===== src/rtl/ps2_pkg.sv =====
// Shared PS/2 definitions: FSM states, frame geometry, command bytes.
// No logic; the parity helper is pure combinational.
package ps2_pkg;

    typedef enum logic [2:0] {
        IDLE,
        INHIBIT,
        START,
        XFER,
        ACK,
        WAIT_IDLE
    } ps2_state_t;

    // start + 8 data + parity + stop
    localparam int FRAME_LEN = 11;

    localparam logic [7:0] CMD_SET_LEDS = 8'hED;
    localparam logic [7:0] CMD_RESET    = 8'hFF;
    localparam logic [7:0] RSP_ACK      = 8'hFA;

    function automatic logic odd_parity(input logic [7:0] d);
        return ~^d;
    endfunction

endpackage


===== src/rtl/ps2_sync_edge.sv =====
// 2-flop synchronizer for a raw PS/2 pin plus falling-edge strobe.
// Latency: sync 2 clk, fe valid on the first cycle sync reads 0; no backpressure.
module ps2_sync_edge (
    input  logic clk,
    input  logic rst,
    input  logic din,
    output logic sync,
    output logic fe
);

    logic meta_q;
    logic sync_q;
    logic prev_q;

    // Reset to the idle (pulled-up) line level so no false edge follows reset.
    always_ff @(posedge clk) begin
        if (rst) begin
            meta_q <= 1'b1;
            sync_q <= 1'b1;
            prev_q <= 1'b1;
        end else begin
            meta_q <= din;
            sync_q <= meta_q;
            prev_q <= sync_q;
        end
    end

    assign sync = sync_q;
    assign fe   = prev_q & ~sync_q;

endmodule


===== src/rtl/ps2_host_tx.sv =====
// PS/2 host-to-device command transmitter (inhibit, request-to-send, 10 bits, ack).
// Latency: INHIBIT_CYC + 1 + device-clocked frame; tx_ready only in IDLE, extra tx_valid ignored.
module ps2_host_tx
    import ps2_pkg::*;
#(
    parameter int INHIBIT_CYC = 5000,
    parameter int TIMEOUT_CYC = 1_000_000
) (
    input  logic       clk,
    input  logic       rst,
    input  logic [7:0] tx_data,
    input  logic       tx_valid,
    output logic       tx_ready,
    output logic       tx_busy,
    output logic       tx_done,
    output logic       tx_nack,
    output logic       tx_timeout,
    input  logic       ps2_clk_in,
    input  logic       ps2_data_in,
    output logic       ps2_clk_oe,
    output logic       ps2_data_oe
);

    localparam int CNT_MAX   = (INHIBIT_CYC > TIMEOUT_CYC) ? INHIBIT_CYC : TIMEOUT_CYC;
    localparam int CNT_W     = $clog2(CNT_MAX + 1);
    localparam int SHIFT_LEN = FRAME_LEN - 1;
    localparam logic [CNT_W-1:0] INH_LAST = CNT_W'(INHIBIT_CYC - 1);
    localparam logic [CNT_W-1:0] TO_LIMIT = CNT_W'(TIMEOUT_CYC);

    ps2_state_t           state_q, state_d;
    logic [CNT_W-1:0]     cnt_q, cnt_d;
    logic [3:0]           bit_q, bit_d;
    logic [SHIFT_LEN-1:0] frame_q, frame_d;
    logic                 dat_q, dat_d;
    logic                 nack_q, nack_d;

    logic clk_s, clk_fe, dat_s, data_fe_unused;

    ps2_sync_edge u_sync_clk (
        .clk  (clk),
        .rst  (rst),
        .din  (ps2_clk_in),
        .sync (clk_s),
        .fe   (clk_fe)
    );

    ps2_sync_edge u_sync_data (
        .clk  (clk),
        .rst  (rst),
        .din  (ps2_data_in),
        .sync (dat_s),
        .fe   (data_fe_unused)
    );

    always_ff @(posedge clk) begin
        if (rst) begin
            state_q <= IDLE;
            cnt_q   <= '0;
            bit_q   <= '0;
            frame_q <= '1;
            dat_q   <= 1'b0;
            nack_q  <= 1'b0;
        end else begin
            state_q <= state_d;
            cnt_q   <= cnt_d;
            bit_q   <= bit_d;
            frame_q <= frame_d;
            dat_q   <= dat_d;
            nack_q  <= nack_d;
        end
    end

    always_comb begin
        state_d    = state_q;
        cnt_d      = cnt_q;
        bit_d      = bit_q;
        frame_d    = frame_q;
        dat_d      = dat_q;
        nack_d     = nack_q;
        tx_done    = 1'b0;
        tx_nack    = 1'b0;
        tx_timeout = 1'b0;

        case (state_q)
            IDLE: begin
                if (tx_valid) begin
                    frame_d = {1'b1, odd_parity(tx_data), tx_data};
                    cnt_d   = '0;
                    nack_d  = 1'b0;
                    state_d = INHIBIT;
                end
            end
            INHIBIT: begin
                if (cnt_q == INH_LAST) state_d = START;
                else                   cnt_d   = cnt_q + CNT_W'(1);
            end
            START: begin
                state_d = XFER;
                cnt_d   = '0;
                bit_d   = '0;
                dat_d   = 1'b1;
            end
            XFER: begin
                // Each device falling edge shifts out the next frame bit.
                if (clk_fe) begin
                    dat_d   = ~frame_q[0];
                    frame_d = {1'b1, frame_q[SHIFT_LEN-1:1]};
                    bit_d   = bit_q + 4'd1;
                    if (bit_q == 4'd9) state_d = ACK;
                end
            end
            ACK: begin
                if (clk_fe) begin
                    nack_d  = dat_s;
                    state_d = WAIT_IDLE;
                end
            end
            WAIT_IDLE: begin
                if (clk_s && dat_s) begin
                    tx_done = 1'b1;
                    tx_nack = nack_q;
                    state_d = IDLE;
                end
            end
            default: state_d = IDLE;
        endcase

        // Stall watchdog; it overrides any completion seen in the same cycle.
        if (state_q == XFER || state_q == ACK || state_q == WAIT_IDLE) begin
            if (cnt_q == TO_LIMIT) begin
                tx_done    = 1'b1;
                tx_nack    = 1'b0;
                tx_timeout = 1'b1;
                state_d    = IDLE;
            end else if (clk_fe) begin
                cnt_d = '0;
            end else begin
                cnt_d = cnt_q + CNT_W'(1);
            end
        end
    end

    assign tx_ready    = (state_q == IDLE);
    assign tx_busy     = (state_q != IDLE);
    assign ps2_clk_oe  = (state_q == INHIBIT) || (state_q == START);
    assign ps2_data_oe = (state_q == START) || ((state_q == XFER) && dat_q);

endmodule


===== config.mk =====
export PLATFORM = asap7
export DESIGN_NAME = ps2_host_tx
export DESIGN_NICKNAME = d
export VERILOG_FILES = /design/src/rtl/ps2_pkg.sv /design/src/rtl/ps2_sync_edge.sv /design/src/rtl/ps2_host_tx.sv
export SDC_FILE = /design/constraint.sdc
export NUM_CORES = 1
export LEC_CHECK = 0
export ABC_AREA = 0
export BUFFER_PORTS_ARGS = -buffer_cell BUFx4_ASAP7_75t_R
export CAP_MARGIN = 20
export CELL_PAD_IN_SITES_DETAIL_PLACEMENT = 2
export CELL_PAD_IN_SITES_GLOBAL_PLACEMENT = 2
export CORE_UTILIZATION = 39
export CORNER = BC
export CTS_CLUSTER_DIAMETER = 30
export DETAILED_ROUTE_END_ITERATION = 16
export GPL_TIMING_DRIVEN = 1
export PLACE_DENSITY = 0.92
export REMOVE_ABC_BUFFERS = 1
export SYNTH_ARGS = -nofsm -noshare
export SYNTH_HDL_FRONTEND = slang
export SYNTH_SLANG_ARGS = --single-unit

===== constraint.sdc =====
# times in ps, capacitances in fF
create_clock -name clk -period 270 [get_ports clk]
set_input_delay 54 -clock clk [delete_from_list [all_inputs] [get_ports clk]]
set_output_delay 54 -clock clk [all_outputs]
set_load 1 [all_outputs]

===== asap7_excerpts/config.mk =====
# From asap7/config.mk (excerpt)
# A value set with ?= is a default, which the design's own settings replace.
export DONT_USE_CELLS          = *x1p*_ASAP7* *xp*_ASAP7*
export DONT_USE_CELLS          += SDF* ICG*
export MIN_ROUTING_LAYER       ?= M2
export MIN_CLK_ROUTING_LAYER   ?= M4
export MAX_ROUTING_LAYER       ?= M7

===== asap7_excerpts/tech.lef =====
# From asap7/lef/asap7_tech_1x_201209.lef (excerpt)
LAYER M1
  TYPE ROUTING ;
  DIRECTION VERTICAL ;
  PITCH 0.036 ;
  WIDTH 0.018 ;
END M1
LAYER M2
  TYPE ROUTING ;
  DIRECTION HORIZONTAL ;
  WIDTH 0.018 ;
  PITCH 0.045 0.036 ;
END M2
LAYER M3
  TYPE ROUTING ;
  DIRECTION VERTICAL ;
  PITCH 0.036 ;
  WIDTH 0.018 ;
END M3
LAYER M4
  TYPE ROUTING ;
  DIRECTION HORIZONTAL ;
  PITCH 0.048 ;
  WIDTH 0.024 ;
END M4
LAYER M5
  TYPE ROUTING ;
  DIRECTION VERTICAL ;
  PITCH 0.048 ;
  WIDTH 0.024 ;
END M5
LAYER M6
  TYPE ROUTING ;
  DIRECTION HORIZONTAL ;
  PITCH 0.064 ;
  WIDTH 0.032 ;
END M6
LAYER M7
  TYPE ROUTING ;
  DIRECTION VERTICAL ;
  PITCH 0.064 ;
  WIDTH 0.032 ;
  TYPE ROUTING ;
  DIRECTION VERTICAL ;
END M7
# From asap7/lef/asap7sc7p5t_28_R_1x_220121a.lef (excerpt)
SITE asap7sc7p5t
  CLASS CORE ;
  SIZE 0.054 BY 0.270 ;
END asap7sc7p5t

===== asap7_excerpts/setRC.tcl =====
# From asap7/setRC.tcl (excerpt)
# kohm/um and fF/um, for estimates until the routed wires are extracted.
set_layer_rc -layer M2 -resistance 4.62311E-02 -capacitance 1.84542E-01
set_layer_rc -layer M3 -resistance 3.63251E-02 -capacitance 1.53955E-01
set_layer_rc -layer M4 -resistance 2.03083E-02 -capacitance 1.89434E-01
set_layer_rc -layer M5 -resistance 1.93005E-02 -capacitance 1.71593E-01
set_layer_rc -layer M6 -resistance 1.18619E-02 -capacitance 1.76146E-01
set_layer_rc -layer M7 -resistance 1.25311E-02 -capacitance 1.47030E-01
set_wire_rc -signal -resistance 3.23151E-02 -capacitance 1.73323E-01
set_wire_rc -clock -resistance 5.13971E-02 -capacitance 1.44549E-01

===== asap7_excerpts/cells.lib =====
/* Parts of the Liberty data used for synthesis and timing (excerpt, values as in the source). It
   holds, for a selection of cell families, the type with the most instances after synthesis of run
   1. It also covers part of the worst setup path after layout of run 1. Some of that path's arcs
   have their delay table, in full. The other tables are samples, cut to their first index points.
   Units and nominal conditions, the same in each file, are given once. Other cells, attributes and
   tables are omitted. */
/* asap7/lib/NLDM/asap7sc7p5t_AO_RVT_FF_nldm_211120.lib.gz */
library (asap7sc7p5t_AO_RVT_FF_nldm_211120) {
  delay_model : table_lookup;
  capacitive_load_unit (1,ff);
  leakage_power_unit : "1pW";
  time_unit : "1ps";
  voltage_unit : "1V";
  input_threshold_pct_fall : 50;
  input_threshold_pct_rise : 50;
  nom_temperature : 0;
  nom_voltage : 0.77;
  output_threshold_pct_fall : 50;
  output_threshold_pct_rise : 50;
  slew_lower_threshold_pct_fall : 10;
  slew_lower_threshold_pct_rise : 10;
  slew_upper_threshold_pct_fall : 90;
  slew_upper_threshold_pct_rise : 90;
  operating_conditions (PVT_0P77V_0C) {
    process : 1;
    temperature : 0;
    voltage : 0.77;
  }
  power_lut_template (power_template_7x7_x1) {
    variable_1 : input_transition_time;
    variable_2 : total_output_net_capacitance;
  }
  cell (AO21x1_ASAP7_75t_R) {
    area : 0.08748;
    leakage_power () {
      value : 82.0151;
    }
    pin (Y) {
      direction : output;
      function : "(A1 * A2) + (B)";
      internal_power () {
        related_pin : "B";
        when : "(!A1 * !A2)";
        rise_power (power_template_7x7_x1) {
          index_1 ("5, 10");
          index_2 ("0.72, 1.44");
          values ( \
            "0.124563, 0.130423", \
            "0.118582, 0.123404" \
          );
        }
      }
    }
    pin (A1) {
      direction : input;
      capacitance : 0.620008;
      rise_capacitance : 0.620008;
      fall_capacitance : 0.611597;
    }
    pin (A2) {
      direction : input;
      capacitance : 0.634173;
      rise_capacitance : 0.634173;
      fall_capacitance : 0.634001;
    }
    pin (B) {
      direction : input;
      capacitance : 0.634463;
      rise_capacitance : 0.626818;
      fall_capacitance : 0.634463;
    }
  }
}
/* asap7/lib/NLDM/asap7sc7p5t_INVBUF_RVT_FF_nldm_220122.lib.gz */
library (asap7sc7p5t_INVBUF_RVT_FF_nldm_211120) {
  lu_table_template (delay_template_7x7_x1) {
    variable_1 : input_net_transition;
    variable_2 : total_output_net_capacitance;
  }
  cell (BUFx4_ASAP7_75t_R) {
    area : 0.10206;
    pin (Y) {
      direction : output;
      function : "A";
      timing () {
        related_pin : "A";
        timing_sense : positive_unate;
        timing_type : combinational;
        cell_rise (delay_template_7x7_x1) {
          index_1 ("5, 10, 20, 40, 80, 160, 320");
          index_2 ("2.88, 5.76, 11.52, 23.04, 46.08, 92.16, 184.32");
          values ( \
            "17.9418, 20.6091, 25.1072, 33.219, 48.7811, 79.6383, 141.174", \
            "19.4929, 22.2241, 26.7628, 34.855, 50.4022, 81.2992, 142.764", \
            "22.6094, 25.2545, 29.7397, 37.8495, 53.421, 84.278, 145.832", \
            "27.7883, 30.476, 35.002, 43.107, 58.6292, 89.4103, 150.934", \
            "34.7753, 37.6131, 42.2646, 50.5174, 65.9695, 96.7845, 158.318", \
            "43.6238, 46.7362, 51.6279, 59.911, 75.4447, 106.239, 167.872", \
            "54.4614, 57.9455, 63.2893, 71.9323, 87.4687, 118.128, 179.494" \
          );
        }
      }
    }
    pin (A) {
      direction : input;
      capacitance : 0.581966;
      rise_capacitance : 0.581966;
      fall_capacitance : 0.581489;
    }
  }
  cell (INVx1_ASAP7_75t_R) {
    area : 0.04374;
    leakage_power () {
      value : 32.6162;
    }
    pin (Y) {
      direction : output;
      function : "!A";
      timing () {
        related_pin : "A";
        timing_sense : negative_unate;
        timing_type : combinational;
        cell_rise (delay_template_7x7_x1) {
          index_1 ("5, 10, 20, 40, 80, 160, 320");
          index_2 ("0.72, 1.44, 2.88, 5.76, 11.52, 23.04, 46.08");
          values ( \
            "5.14806, 7.10554, 10.9386, 18.4988, 33.611, 63.8098, 124.057", \
            "6.61307, 8.77241, 12.5882, 20.1878, 35.2695, 65.3812, 125.717", \
            "8.68634, 11.5546, 16.0743, 23.6779, 38.7117, 68.7532, 129.057", \
            "11.5826, 15.3862, 21.4407, 30.6086, 45.8807, 76.0423, 136.01", \
            "15.5679, 20.7902, 28.861, 41.2033, 59.6935, 89.9615, 149.886", \
            "21.3729, 28.3053, 39.0587, 55.8996, 80.5968, 117.616, 178.899", \
            "30.1036, 39.2435, 53.6985, 75.924, 109.691, 159.007, 233.942" \
          );
        }
      }
    }
    pin (A) {
      direction : input;
      capacitance : 0.683716;
      rise_capacitance : 0.683678;
      fall_capacitance : 0.683716;
    }
  }
}
/* asap7/lib/NLDM/asap7sc7p5t_SEQ_RVT_FF_nldm_220123.lib */
library (asap7sc7p5t_SEQ_RVT_FF_nldm_220123) {
  power_lut_template (passive_power_template_7x1) {
    variable_1 : input_transition_time;
  }
  cell (DFFHQNx1_ASAP7_75t_R) {
    area : 0.2916;
    leakage_power () {
      value : 150.698;
    }
    pin (QN) {
      direction : output;
      function : "IQN";
    }
    pin (CLK) {
      direction : input;
      capacitance : 0.52201;
      rise_capacitance : 0.517449;
      fall_capacitance : 0.52201;
      internal_power () {
        when : "(!D * !QN)";
        fall_power (passive_power_template_7x1) {
          index_1 ("5, 10, 20");
          values ( \
            "0.729938, 0.724046, 0.718802" \
          );
        }
      }
    }
    pin (D) {
      direction : input;
      capacitance : 0.62135;
      rise_capacitance : 0.62135;
      fall_capacitance : 0.619256;
    }
    ff (IQN,IQNN) {
      clocked_on : "CLK";
      next_state : "!D";
    }
  }
}

# ---- After elaboration in Yosys (flattened, before gate mapping)
# Index checks and enable logic that the tools add are counted.
dict set report word_totals {
  rom_bits 0
  latch_bits 0
  inputBits 13
  output_inout_bits 7
  register_bits 44
  ram_bits 0
  mem_count 0
  wordCells 77
}
dict set report op_classes {
  n_mul 0
  n_lt_le_gt_ge 0
  div 0
  bitwise_logic 3
  n_shift 0
  n_eq_ne 11
  add_sub_neg 2
  reduce_logical 15
  muxes 35
}
# cell n
set ops {}
lappend ops {{$mux 20} 5}
lappend ops {{$pmux 20 s3} 1}
lappend ops {{$mux 3} 8}
lappend ops {{$add 20x1->20 const B} 1}
lappend ops {{$eq 20x13->1 const B} 1}
lappend ops {{$eq 20x20->1 const B} 1}
lappend ops {{$mux 10} 2}
lappend ops {{$pmux 10 s2} 1}
lappend ops {{$pmux 3 s6} 1}
lappend ops {{$mux 1} 13}
lappend ops {{$pmux 4 s2} 1}
lappend ops {{$reduce_xnor 8->1} 1}
lappend ops {{$eq 3x2->1 const B} 2}
lappend ops {{$eq 3x3->1 const B} 2}
lappend ops {{$ne 2x2->1 const B} 3}
lappend ops {{$reduce_and 3->1} 2}
lappend ops {{$reduce_bool 2->1} 3}
lappend ops {{$add 4x1->4 const B} 1}
lappend ops {{$eq 4x4->1 const B} 1}
lappend ops {{$logic_or 1x1->1} 4}
lappend ops {{$mux 4} 1}
lappend ops {{$pmux 1 s2} 2}
lappend ops {{$eq 3x1->1 const B} 1}
lappend ops {{$logic_not 3->1} 1}
lappend ops {{5 further kinds} 7}

# ---- Depth between registers and ports, before layout
# Gate-level depths: netlist of run 1.
dict set report logic_depth {
  word_depth 6
  mapped_depth 8
}

# ---- By module
# A second synthesis of run 1 with hierarchy kept.
dict set report hier_totals {
  cells_unflattened 295
  hier_area_um2 36.465
}
# module instances area_per_inst_um2 cells_per_inst
set modules_own_cells {}
lappend modules_own_cells {ps2_host_tx 1 33.607 277}
lappend modules_own_cells {ps2_sync_edge 2 1.429 9}

# ---- Least setup slack after synthesis of run 1
# Ideal clock, no wire load.
dict set report synth_timing {
  path_kind {reg2reg}
  start {register cnt_q[3]}
  end {register cnt_q[18]}
  path_stages_with_launch 8
  n_path_buf 1
  setup_ps 14.1
  arrival_time_ps 236.3
  required_ps 255.9
  slack_ps 19.5
  cell_sequence {DFFHQNx1 -> OR5x1 -> OR5x1 -> BUFx6f -> OR4x1 -> AO21x1 -> OR4x1 -> NAND3x1}
}
dict set report synth_between {
  elab_chain_len 5
  word_cells_on_any_way 8
}
# item line_no
set synth_lines {}
lappend synth_lines {{from (decl)} ps2_host_tx.sv:31} ;# logic [CNT_W-1:0] cnt_q, cnt_d;
lappend synth_lines {{from (signal assigned)} ps2_host_tx.sv:65} ;# cnt_q <= cnt_d;
lappend synth_lines {{$add 20x1->20 or $eq 20x13->1 (tied branches)} {ps2_host_tx.sv:95, ps2_host_tx.sv:138, ps2_host_tx.sv:94}}
lappend synth_lines {{$mux 20} ps2_host_tx.sv:94} ;# if (cnt_q == INH_LAST) state_d = START;
lappend synth_lines {{$pmux 20 s3} ps2_host_tx.sv:84} ;# case (state_q)
lappend synth_lines {{$mux 20} ps2_host_tx.sv:130} ;# if (cnt_q == TO_LIMIT) begin
lappend synth_lines {{$mux 20 (*)} ps2_host_tx.sv:129} ;# if (state_q == XFER || state_q == ACK || state_q == WAIT_IDLE) begin
# Every way passes the cells marked *; elsewhere a longest branch is shown, timed or not.
# A chain may end at the register's enable or synchronous reset.

# ---- Final worst setup path of run 1
dict set report layout_timing {
  start {register cnt_q[14]}
  end {output tx_timeout}
}
dict set report layout_between {
  elab_chain_len 3
}
# item line_no
set layout_lines {}
lappend layout_lines {{$eq 20x20->1} ps2_host_tx.sv:130}
lappend layout_lines {{$mux 1} ps2_host_tx.sv:130}
lappend layout_lines {{$mux 1} ps2_host_tx.sv:129}
lappend layout_lines {{to (decl)} ps2_host_tx.sv:17} ;# output logic tx_timeout,
# Every way passes these cells.

# ---- The excerpt's cells in the synthesized netlist of run 1
# cell n total_area_um2
set synth_cell_usage {}
lappend synth_cell_usage {DFFHQNx1 43 12.539}
lappend synth_cell_usage {INVx1 35 1.531}
lappend synth_cell_usage {AO21x1 27 2.362}
lappend synth_cell_usage {{other types (29)} 211 21.841}
lappend synth_cell_usage {{all cells} 316 38.272}

# ---- Worst setup path after layout of run 1, arc by arc
# Loads are pin plus wire capacitance. Wire resistance can move a delay away from a plain table lookup.
dict set report layout_path_start {
  path_kind {reg2out}
  launch_clock_arrival_ps 41.7
}
# cell pins edge_in_out input_wire_delay_ps input_slew_ps output_load_fF arc_delay_ps t_out_ps
set layout_arcs {}
lappend layout_arcs {DFFHQNx2 {CLK to QN} {rise to fall} 0.0 29.8 4.45 53.4 95.1}
lappend layout_arcs {INVx1 {A to Y} {fall to rise} 1.0 26.9 0.64 9.3 105.4}
lappend layout_arcs {AND5x1 {E to Y} {rise to rise} 0.0 10.7 1.94 33.4 138.8}
lappend layout_arcs {AND3x4 {A to Y} {rise to rise} 0.2 19.1 3.67 23.5 162.5}
lappend layout_arcs {BUFx6f {A to Y} {rise to rise} 0.2 11.8 3.52 13.5 176.1}
lappend layout_arcs {OA21x2 {B to Y} {rise to rise} 0.4 7.2 0.83 15.5 192.1}
lappend layout_arcs {BUFx4 {A to Y} {rise to rise} 0.1 7.3 1.20 17.1 209.2}
dict set report layout_capture {
  arrival_time_ps 209.3
  required_ps 216.0
  slack_ps 6.7
}

==> results of run 1 <==
layer usage:
metal,up-vias,GRT usage,part of all wire
M6,0,0,0
M3,105,0.162,0.51
M2,1699,0.181,0.42
M5,0,0.0237,0.020
M7,-,0,0
M4,18,0.0171,0.048
M1,1188,-,-
registers in the layout, summed over array words and instances, names as in the netlist:
register            cells
dat_q                   1
state_q                 3
u_sync_clk.prev_q       1
u_sync_clk.sync         1
frame_q                 9
nack_q                  1
cnt_q                  20
bit_q                   4
u_sync_clk.meta_q       1
u_sync_data.sync        1
u_sync_data.meta_q      1
where the power goes:
part | switching [mW] | internal (mW)
registers | 0.00563 | 0.246
logic | 0.0350 | 0.0372
clock network | 0.0884 | 0.149
area by class of cell:
| cell class | instances | area, um2 |
|---|---|---|
| fillers | 610 | 50.5 |
| multi-input cells | 222 | 23.4 |
| flip-flops and latches | 43 | 12.6 |
| repair buffers | 41 | 3.94 |
| well taps | 72 | 2.10 |
| inverters | 35 | 1.53 |
| clock buffers | 8 | 1.47 |
worst reg2reg max path, stage delays in order (launching register included):
cell and delay, ps:
DFFHQNx1 42, BUFx3 19, OR5x1 36, OR5x1 38, OR4x1 37, AO21x1 19
OR4x1 29, NAND3x1 13
synthesized netlist by cell type (2+ instances only):
| library cell | count |
|---|---|
| DFFHQNx1 | 43 |
| INVx1 | 35 |
| AO21x1 | 27 |
| OR3x1 | 24 |
| AND2x2 | 21 |
| NAND2x1 | 19 |
| OAI21x1 | 19 |
| BUFx2 | 14 |
| OR4x1 | 14 |
| OA21x2 | 13 |
| AND3x1 | 12 |
| OA211x2 | 11 |
| NOR2x1 | 10 |
| AO32x1 | 7 |
| AOI21x1 | 6 |
| OR2x2 | 6 |
| XNOR2x2 | 6 |
| AND5x1 | 5 |
| AND4x1 | 3 |
| AOI211x1 | 3 |
| NAND3x1 | 3 |
| OR5x1 | 3 |
| AO221x1 | 2 |
| OA22x2 | 2 |
worst min path at each step:
stage | end | from | slack [ps] | cells after the start
after floorplan | u_sync_clk.sync$_SDFF_PP1_ | u_sync_clk.meta_q$_SDFF_PP1_ | 30 | 1
after global placement | u_sync_clk.sync$_SDFF_PP1_ | u_sync_clk.meta_q$_SDFF_PP1_ | 31 | 1
after detailed placement | u_sync_clk.sync$_SDFF_PP1_ | u_sync_clk.meta_q$_SDFF_PP1_ | 31 | 1
after CTS | u_sync_clk.meta_q$_SDFF_PP1_ | ps2_clk_in | 27 | 2
after global routing | u_sync_clk.meta_q$_SDFF_PP1_ | ps2_clk_in | 24 | 2
final | u_sync_clk.meta_q$_SDFF_PP1_ | ps2_clk_in | 28 | 2
repair_timing:
item,in CTS,in global routing
pin swaps,3,5
setup buffers,7,3
setup endpoints to repair,3,2
endpoints found under the hold margin,0,0
resized for setup,6,4
cell families (layout without fill, tap and decap cells):
logic type,count (synthesis),in the layout
buffers and inverters,51,84
AND/OR/NAND/NOR,122,122
flip-flops,43,43
AO/OA/AOI/OAI,93,93
XOR/XNOR,7,7
==> results.md, run 1 <==
* Total CTS buffers at 5
* RSZ-0062 raised after global routing: yes
* Fin. max-slew vios at 0
* DP Wirelength at 636 um
* Layout cell share with drive strength beyond 1 at 0.341
* Avg WL per Cell at 2.10 um
* Wire length on M3 at 448 um
* Post-synthesis sequential area ratio at 0.328
* Compound-Gate Fraction of Synth Area at 0.270
* Post-DP Area at 42.1 um2
* Worst setup margin at 6.65 ps
* Cell Area, Synth at 38.3 um2
* First-pass GRT wire length at 1430 um
* Pwr Density at 12500 nW/um2
* Final Core Density at 0.472
* Critical-path cell list: INVx1 -> AND5x1 -> AND3x4 -> BUFx6f -> OA21x2 -> BUFx4
* Final min period at 263 ps
* Vias per inst at 7.15
* M4 wire length at 42 um
* Antenna-violating nets left at 0
* Leak at 30.3 nW
* Pin count of the biggest net entering global routing at 32
* Initial Util at 0.401
* Tot Pwr at 0.561 mW
* CTS tree: built
* Main combinational cell family by area after synthesis: simple AND/OR/NAND/NOR gates
* Fin. Hold Viols at 0
* Worst EP required at 216 ps
* Grt ovf at 0
* FMAX at 3.80 GHz
* Rows at 36
* Critical path launch point: cnt_q[14]$_SDFF_PP0_
* Commonest cells after routing, fill and taps aside: DFFHQNx1, INVx1, AO21x1, OR3x1
* Cells taking the most area after synthesis: DFFHQNx1, AO21x1, OAI21x1
* Clock Latency Late Sink at 44 ps
* Worst reg-to-reg setup slack at 24 ps
* Hold Path Class: input port to register
* Synth Flop Type: DFFHQNx1
* RR Startpoint: cnt_q[3]$_SDFF_PP0_
* Synthesis-to-finish area growth at 17.8%
* Setup TNS at 0 ps
* Max Fanout on Critical Path at 5
* Hold Buf Count CTS at 0
* Slowest CP cell: DFFHQNx2
* Peak supply drop at 4600 uV
* Worst R2R Path Depth at 7
* Slew HR at 0.743
* Final instance area at 45.1 um2
* Synth Area per Inst at 0.121 um2
* CP top delay family: simple AND/OR/NAND/NOR gates
* Pre-CTS WS at 25.4 ps
* Number of max-cap violations at 0
* Wl on M2 at 372 um
* Worst path max stage delay at 53 ps
* Yosys reg bits at 43
* Vias at 3010
* Cell count after placement at 403
* Clock root buffer: BUFx2
* Clk slew on worst S/H paths at 30 ps
* Yosys top cell by area: DFFHQNx1
* Final hold slack at 28.0 ps
* Die span in x at 11.9 um
* Detailed Route WL at 882 um
* Simple-gate portion of the synthesized area at 0.301
* Clock tree buffer depth at 2
* Clk_skew at 4.62 ps
* Vias in the first global route at 2993
* Crit share post-route at 0.975
* Critical path depth at 6
* Core ar. at 95.5 um2
* Die Ht at 11.9 um
* N_diodes at 0
* Clock sinks at 43
* Critical Path End Type: primary output
* Xor-xnor portion of the synthesized cell area at 0.0293
* Worst-margin pin slew at 82.1 ps
* Die ar. at 142 um2
* # nets final at 361
* Worst Path Class, Setup: register to primary output
* Status: complete, no violations
* Cell Count, Final, Fillers Out at 421
* Most common cell after layout, fill and taps aside: DFFHQNx1
* Warnings from Yosys at 1
* CTS H-Tree Depth at 2
* Total GRT Usage at 0.0792
* Routability congestion estimate from global placement at 0.541
* Worst setup path endpoint: tx_timeout
* Fraction of registers with async set/reset at 0
* Critical Path Source Type: register
* Synth cell types at 32
* Bufs and invs on worst path at 3
* Initial drt markers at 58
* Worst R2R End: cnt_q[18]$_SDFF_PP0_
* I/O pin cnt at 20
* PortBufs at 19
* Setup Viol. Count Final at 0
* Synth top area share at 0.328
* DRT Pass-1 Iters at 3
* Adder-cell share of the synthesized area at 0
* DRC Markers at 0
* Data arrival, critical path at 209 ps
* Mapped Cells at 316
(Power assumes the default switching activity.)
==> inputs of run 2 (changes only) <==
--- a/config.mk
+++ b/config.mk
@@ -5,17 +5,18 @@
 export SDC_FILE = /design/constraint.sdc
 export NUM_CORES = 1
 export LEC_CHECK = 0
-export ABC_AREA = 0
+export ABC_AREA = 1
 export BUFFER_PORTS_ARGS = -buffer_cell BUFx4_ASAP7_75t_R
 export CAP_MARGIN = 20
 export CELL_PAD_IN_SITES_DETAIL_PLACEMENT = 2
 export CELL_PAD_IN_SITES_GLOBAL_PLACEMENT = 2
-export CORE_UTILIZATION = 39
+export CORE_UTILIZATION = 40
 export CORNER = BC
 export CTS_CLUSTER_DIAMETER = 30
 export DETAILED_ROUTE_END_ITERATION = 16
+export GPL_ROUTABILITY_DRIVEN = 0
 export GPL_TIMING_DRIVEN = 1
-export PLACE_DENSITY = 0.92
+export PLACE_DENSITY = 0.93
 export REMOVE_ABC_BUFFERS = 1
 export SYNTH_ARGS = -nofsm -noshare
 export SYNTH_HDL_FRONTEND = slang
==> run 2 against run 1 <==
Against the previous run: worst setup slack got worse by 1.8 ps; final cell count is 16% higher; synthesized area rose by 16%; core utilization is 0.070 points higher; clock power decreased by 38%; largest power group unchanged; highest routed layer unchanged; hold slack got worse by 1.4 ps; sequential share of layout area decreased by 2.9 points.
==> results.md, run 2 <==
* Pin count of the biggest net entering global routing at 20 (was 32)
* DRT Pass-1 Iters at 3 (unchanged)
* Initial Util at 0.413 (was 0.401)
* Die ar. at 157 um2 (was 142 um2)
* Yosys reg bits at 43 (unchanged)
* Clk slew on worst S/H paths at 33 ps (was 30 ps)
* Post-synthesis sequential area ratio at 0.282 (was 0.328)
* Clock sinks at 43 (unchanged)
* Layout cell share with drive strength beyond 1 at 0.278 (was 0.341)
* Largest Register: cnt_q (unchanged)
* Status: complete, no violations (unchanged)
* PortBufs at 19 (unchanged)
* Worst-margin pin slew at 87.0 ps (was 82.1 ps)
* I/O pin cnt at 20 (unchanged)
* Pwr Density at 9930 nW/um2 (was 12500 nW/um2)
* Cell Area, Synth at 44.4 um2 (was 38.3 um2)
* Worst R2R End: cnt_q[17]$_SDFF_PP0_ (was cnt_q[18]$_SDFF_PP0_)
* RR Startpoint: cnt_q[6]$_SDFF_PP0_ (was cnt_q[3]$_SDFF_PP0_)
* Max Fanout on Critical Path at 5 (unchanged)
* Fin. max-slew vios at 0 (unchanged)
* Cell count after placement at 457 (was 403)
* Die Ht at 12.5 um (was 11.9 um)
* Most common cell in the netlist: NAND2x1 (was DFFHQNx1)
* Total CTS buffers at 5 (unchanged)
* Worst Hold End: u_sync_clk.meta_q$_SDFF_PP1_ (unchanged)
* FMAX at 3.77 GHz (was 3.80 GHz)
* Antenna-violating nets left at 0 (unchanged)
* Leak at 33.3 nW (was 30.3 nW)
* Hold Path Class: input port to register (unchanged)
* Wl on M2 at 411 um (was 372 um)
* DP Wirelength at 716 um (was 636 um)
* Top Registers: cnt_q (20), frame_q (9), bit_q (4) (unchanged)
* Cells taking the most area after synthesis: DFFHQNx1, NAND2x1, NOR2x1 (was DFFHQNx1, AO21x1, OAI21x1)
* Clk_skew at 3.98 ps (was 4.62 ps)
* Synth top cells by count: NAND2x1, NOR2x1, INVx1, DFFHQNx1, OAI21x1 (was DFFHQNx1, INVx1, AO21x1, OR3x1, AND2x2)
* CTS tree: built (unchanged)
* Grt ovf at 0 (unchanged)
* Setup TNS at 0 ps (unchanged)
* Setup Viol. Count Final at 0 (unchanged)
* Initial drt markers at 49 (was 58)
* Yosys top cell by area: DFFHQNx1 (unchanged)
* Commonest cells after routing, fill and taps aside: NAND2x1, NOR2x1, INVx1, DFFHQNx1, BUFx3 (was DFFHQNx1, INVx1, AO21x1, OR3x1)
* Peak supply drop at 3370 uV (was 4600 uV)
* Synth cell types at 31 (was 32)
* Vias at 3159 (was 3010)
* Hold Buf Count CTS at 0 (unchanged)
* Wire length on M3 at 590 um (was 448 um)
* Synthesis-to-finish area growth at 14.3% (was 17.8%)
* Slew HR at 0.728 (was 0.743)
* Critical Path End Type: primary output (unchanged)
* Die span in x at 12.5 um (was 11.9 um)
* RSZ-0062 raised after global routing: yes (unchanged)
* Detailed Route WL at 1070 um (was 882 um)
* Hold Path Depth at 2 (unchanged)
* Mapped Cells at 369 (was 316)
* Most common cell after layout, fill and taps aside: NAND2x1 (was DFFHQNx1)
* Cell Count, Final, Fillers Out at 489 (was 421)
* Synth top area share at 0.282 (was 0.328)
* Total GRT Usage at 0.0867 (was 0.0792)
* Crit share post-route at 0.982 (was 0.975)
* N_diodes at 0 (unchanged)
* Number of max-cap violations at 0 (unchanged)
* Avg WL per Cell at 2.18 um (was 2.10 um)
* Fraction of registers with async set/reset at 0 (unchanged)
* Vias in the first global route at 3281 (was 2993)
* Final min period at 265 ps (was 263 ps)
* Max FFs per register at 20 (unchanged)
* Clock root buffer: BUFx2 (unchanged)
* Critical Path Source Type: register (unchanged)
* Worst R2R Path Depth at 10 (was 7)
* Min-delay src: ps2_clk_in (unchanged)
* Rows at 38 (was 36)
* Fin. Hold Viols at 0 (unchanged)
* Worst reg-to-reg setup slack at 32 ps (was 24 ps)
* Synth Area per Inst at 0.120 um2 (was 0.121 um2)
* Clock tree buffer depth at 2 (unchanged)
* Clock Latency Late Sink at 44 ps (about the same)
* Worst Path Class, Setup: register to primary output (unchanged)
* First-pass GRT wire length at 1680 um (was 1430 um)
* Fill count at 692 (was 610)
* Tot Pwr at 0.504 mW (was 0.561 mW)
* DRC Markers at 0 (unchanged)
* Warnings from Yosys at 1 (unchanged)
* M4 wire length at 33 um (was 42 um)
* Vias per inst at 6.46 (was 7.15)
* Synth Flop Type: DFFHQNx1 (unchanged)
* Worst EP required at 216 ps (about the same)
* Data arrival, critical path at 211 ps (was 209 ps)
* Core ar. at 107 um2 (was 95.5 um2)
* # nets final at 425 (was 361)
* CTS H-Tree Depth at 2 (unchanged)
[run 2: cell count changes after synthesis, moves of 12 or more]
cell | before | now
OR3x1 | 24 | 1
OR4x1 | 14 | 2
NOR2x1 | 10 | 51
AND2x2 | 21 | 6
NAND2x1 | 19 | 55
AOI21x1 | 6 | 24
[run 2: what timing repair did]
item / CTS / global route
endpoints found under the setup margin: 3 / 3
resized for setup: 10 / 3
pin swaps: 3 / 4
setup buffers: 12 / 12
[run 2: cell families (layout without fill, tap and decap cells)]
group                     after synthesis  after routing  synth area share
DFF                                    43             43             0.282
and+or+nand+nor                       159            159             0.355
xor gates and xnor gates               10             10            0.0361
AOI/OAI and AO/OA                      90             90             0.236
buffers and inverters                  67            111            0.0903
[run 2: worst max-delay path by stage]
stage | endpoint | cells past startpoint | start | slack (ps)
finish | tx_timeout | 6 | state_q[0]$_SDFF_PP0_ | 5
global route | tx_nack | 8 | cnt_q[6]$_SDFF_PP0_ | -7
CTS | tx_nack | 8 | cnt_q[17]$_SDFF_PP0_ | 0.05
detailed placement | tx_nack | 7 | cnt_q[4]$_SDFF_PP0_ | 32
global placement | tx_nack | 7 | cnt_q[4]$_SDFF_PP0_ | 34
floorplan | cnt_q[12]$_SDFF_PP0_ | 7 | state_q[0]$_SDFF_PP0_ | -6
[run 2: where the power goes]
group | internal, mW | total [mW] | switching, mW
combinational | 0.0414 | 0.100 | 0.0585
clock | 0.0562 | 0.148 | 0.0921
sequential | 0.249 | 0.256 | 0.00676
[run 2: layout make-up]
class	instances	area, um2	area share
well taps	76	2.22	0.0436
repair buffers	51	4.81	0.0947
multi-input cells	259	27.9	0.549
inverters	52	2.41	0.0474
clock inverters	2	0.175	0.00345
flip-flops and latches	43	12.7	0.250
clock buffers	6	0.598	0.0118
[run 2: worst max-delay path, cell delays in order (launching register included)]
cell	delay, ps
DFFHQNx2	52
INVx3	13
AND3x1	33
NOR2x1	16
INVx1	17
AND2x2	18
BUFx4	17
[run 2: layer usage]
layer	up-vias	track usage	part of all wire
M1	1269	-	-
M4	22	0.0141	0.031
M5	0	0.0226	0.027
M3	83	0.200	0.55
M2	1785	0.179	0.39
M7	-	0	0
M6	0	0	0
[run 2: stage by stage]
step,hold WS [ps],instance area [um2],utilization,setup slack [ps]
after CTS,26.1,49.7,0.462,0.0503
after detailed placement,31.0,47.7,0.444,31.7
final,26.7,50.8,0.472,4.88
after global routing,23.0,50.8,0.472,-6.55
after global placement,30.8,47.7,0.444,34.4
after floorplan,30.4,42.8,-,-6.27
==> inputs of run 3 (changes only) <==
--- a/config.mk
+++ b/config.mk
@@ -16,7 +16,7 @@
 export DETAILED_ROUTE_END_ITERATION = 16
 export GPL_ROUTABILITY_DRIVEN = 0
 export GPL_TIMING_DRIVEN = 1
-export PLACE_DENSITY = 0.93
+export PLACE_DENSITY_LB_ADDON = 0.2
 export REMOVE_ABC_BUFFERS = 1
 export SYNTH_ARGS = -nofsm -noshare
 export SYNTH_HDL_FRONTEND = slang
==> run 3 against run 2 <==
Against the previous run: register-to-register slack gained 7 ps; first-iteration DRC count shrank 65%; maximum frequency grew 1.4%; wire length shrank 12%; global-route usage shrank 0.85 points; worst setup slack gained 3.7 ps; total power shrank 6.3%; non-clock buffer count is the same; core utilization shrank 0.22 points.
==> results.md, run 3 (synthesis gave the netlist of run 2 again) <==
* Wl on M2 at 416 um (was 411 um)
* Rows at 38 (unchanged)
* Clock root buffer: BUFx2 (unchanged)
* Clk slew on worst S/H paths at 31 ps (was 33 ps)
* DRT Pass-1 Iters at 4 (was 3)
* Vias in the first global route at 3188 (was 3281)
* Largest Register: cnt_q (unchanged)
* I/O pin cnt at 20 (unchanged)
* M4 wire length at 42 um (was 33 um)
* Commonest cells after routing, fill and taps aside: NAND2x1, NOR2x1, INVx1, BUFx3, DFFHQNx1 (was NAND2x1, NOR2x1, INVx1, DFFHQNx1, BUFx3)
* Most common cell after layout, fill and taps aside: NAND2x1 (unchanged)
* Worst Path Class, Setup: register to primary output (unchanged)
* Fin. Hold Viols at 0 (unchanged)
* Critical Path End Type: primary output (unchanged)
* Die span in x at 12.5 um (unchanged)
* RSZ-0062 raised after global routing: yes (unchanged)
* Clock Latency Late Sink at 44 ps (about the same)
* Final Core Density at 0.470 (was 0.472)
* Grt ovf at 0 (unchanged)
* PortBufs at 19 (unchanged)
* Fin. max-slew vios at 0 (unchanged)
* Critical Path Source Type: register (unchanged)
* Pwr Density at 9340 nW/um2 (was 9930 nW/um2)
* Clock tree buffer depth at 2 (unchanged)
* Layout cell share with drive strength beyond 1 at 0.283 (was 0.278)
* Slew HR at 0.711 (was 0.728)
* Hold Path Class: input port to register (unchanged)
* N_diodes at 0 (unchanged)
* CTS H-Tree Depth at 2 (unchanged)
* Die Ht at 12.5 um (unchanged)
* Total CTS buffers at 5 (unchanged)
* Die ar. at 157 um2 (unchanged)
* Max FFs per register at 20 (unchanged)
* Clk_skew at 4.24 ps (was 3.98 ps)
* Synthesis-to-finish area growth at 13.8% (was 14.3%)
* Antenna-violating nets left at 0 (unchanged)
* Crit share post-route at 0.968 (was 0.982)
* Data arrival, critical path at 207 ps (was 211 ps)
* Wire length on M3 at 463 um (was 590 um)
* CTS tree: built (unchanged)
* Initial drt markers at 17 (was 49)
* Vias per inst at 6.27 (was 6.46)
* Avg WL per Cell at 1.91 um (was 2.18 um)
* Total GRT Usage at 0.0782 (was 0.0867)
* Pin count of the biggest net entering global routing at 31 (was 20)
* Core ar. at 107 um2 (unchanged)
* Fill count at 738 (was 692)
* Tot Pwr at 0.472 mW (was 0.504 mW)
* Initial Util at 0.413 (unchanged)
* Number of max-cap violations at 0 (unchanged)
* Worst reg-to-reg setup slack at 39 ps (was 32 ps)
* Top Registers: cnt_q (20), frame_q (9), bit_q (4) (unchanged)
* DP Wirelength at 672 um (was 716 um)
* Hold Buf Count CTS at 0 (unchanged)
* FMAX at 3.83 GHz (was 3.77 GHz)
* Setup Viol. Count Final at 0 (unchanged)
* Final min period at 261 ps (was 265 ps)
* DRC Markers at 0 (unchanged)
* Worst EP required at 216 ps (about the same)
* Clock sinks at 43 (unchanged)
* Worst-margin pin slew at 92.4 ps (was 87.0 ps)
* Detailed Route WL at 934 um (was 1070 um)
* Max Fanout on Critical Path at 3 (was 5)
* Leak at 33.1 nW (was 33.3 nW)
* Status: complete, no violations (unchanged)
* # nets final at 425 (unchanged)
* Vias at 3067 (was 3159)
* Peak supply drop at 3660 uV (was 3370 uV)
* First-pass GRT wire length at 1530 um (was 1680 um)
run 3: what timing repair did:
action / in CTS / in global routing
endpoints found under the setup margin: 3 / 3
setup buffers: 15 / 10
gates resized for setup: 11 / 3
pin swaps: 3 / 2
cloned: 0 / 0
run 3: final cells by class:
cell class | instances | area [um2] | share of cell area
multi-input combinational | 259 | 27.9 | 0.551
sequential | 43 | 12.7 | 0.252
timing repair buffer | 51 | 4.74 | 0.0937
inverter | 52 | 2.42 | 0.0479
tap | 76 | 2.22 | 0.0438
clock buffer | 6 | 0.437 | 0.00865
clock inverter | 2 | 0.146 | 0.00288
run 3: worst paths after layout:
kind / endpoint / from / cells past startpoint
worst max register to register: cnt_q[17]$_SDFF_PP0_ / cnt_q[6]$_SDFF_PP0_ / 10
worst min-delay path: u_sync_clk.meta_q$_SDFF_PP1_ / ps2_clk_in / 2
worst min register to register: u_sync_data.sync$_SDFF_PP1_ / u_sync_data.meta_q$_SDFF_PP1_ / 1
worst max-delay path: tx_nack / cnt_q[16]$_SDFF_PP0_ / 8
run 3: critical path, stage by stage, from the launching register on:
cell and delay [ps]:
DFFHQNx2 47, NOR2x1 14, NAND2x1 13, NOR2x1 15, INVx2 10, NOR2x1 14, NOR2x1 13, AND3x1 19
BUFx4 18
run 3: metrics by stage:
stage / setup TNS, ps / hold WS, ps / area (um2) / worst slack [ps] / cells
detailed placement: 0 / 30.8 / 47.6 / 30.9 / 456
finish: 0 / 27.8 / 50.5 / 8.58 / 489
global route: -1.67 / 24.1 / 50.5 / -1.67 / 489
global placement: 0 / 31.0 / 47.6 / 34.6 / 456
floorplan: -56.8 / 30.4 / 42.8 / -6.27 / 354
CTS: 0 / 26.3 / 49.6 / 0.0419 / 479
run 3: routing by layer:
metal  up-vias  track usage  share of wire
M3          79        0.159           0.50
M6           0            0              0
M5           0       0.0129          0.012
M2        1706        0.185           0.45
M7           -            0              0
M1        1269            -              -
M4          13       0.0227          0.045
run 3: power breakdown:
group | internal (mW) | leakage [nW] | switching, mW
clock | 0.0342 | 0.359 | 0.0861
sequential | 0.249 | 7.21 | 0.00637
combinational | 0.0406 | 25.5 | 0.0560
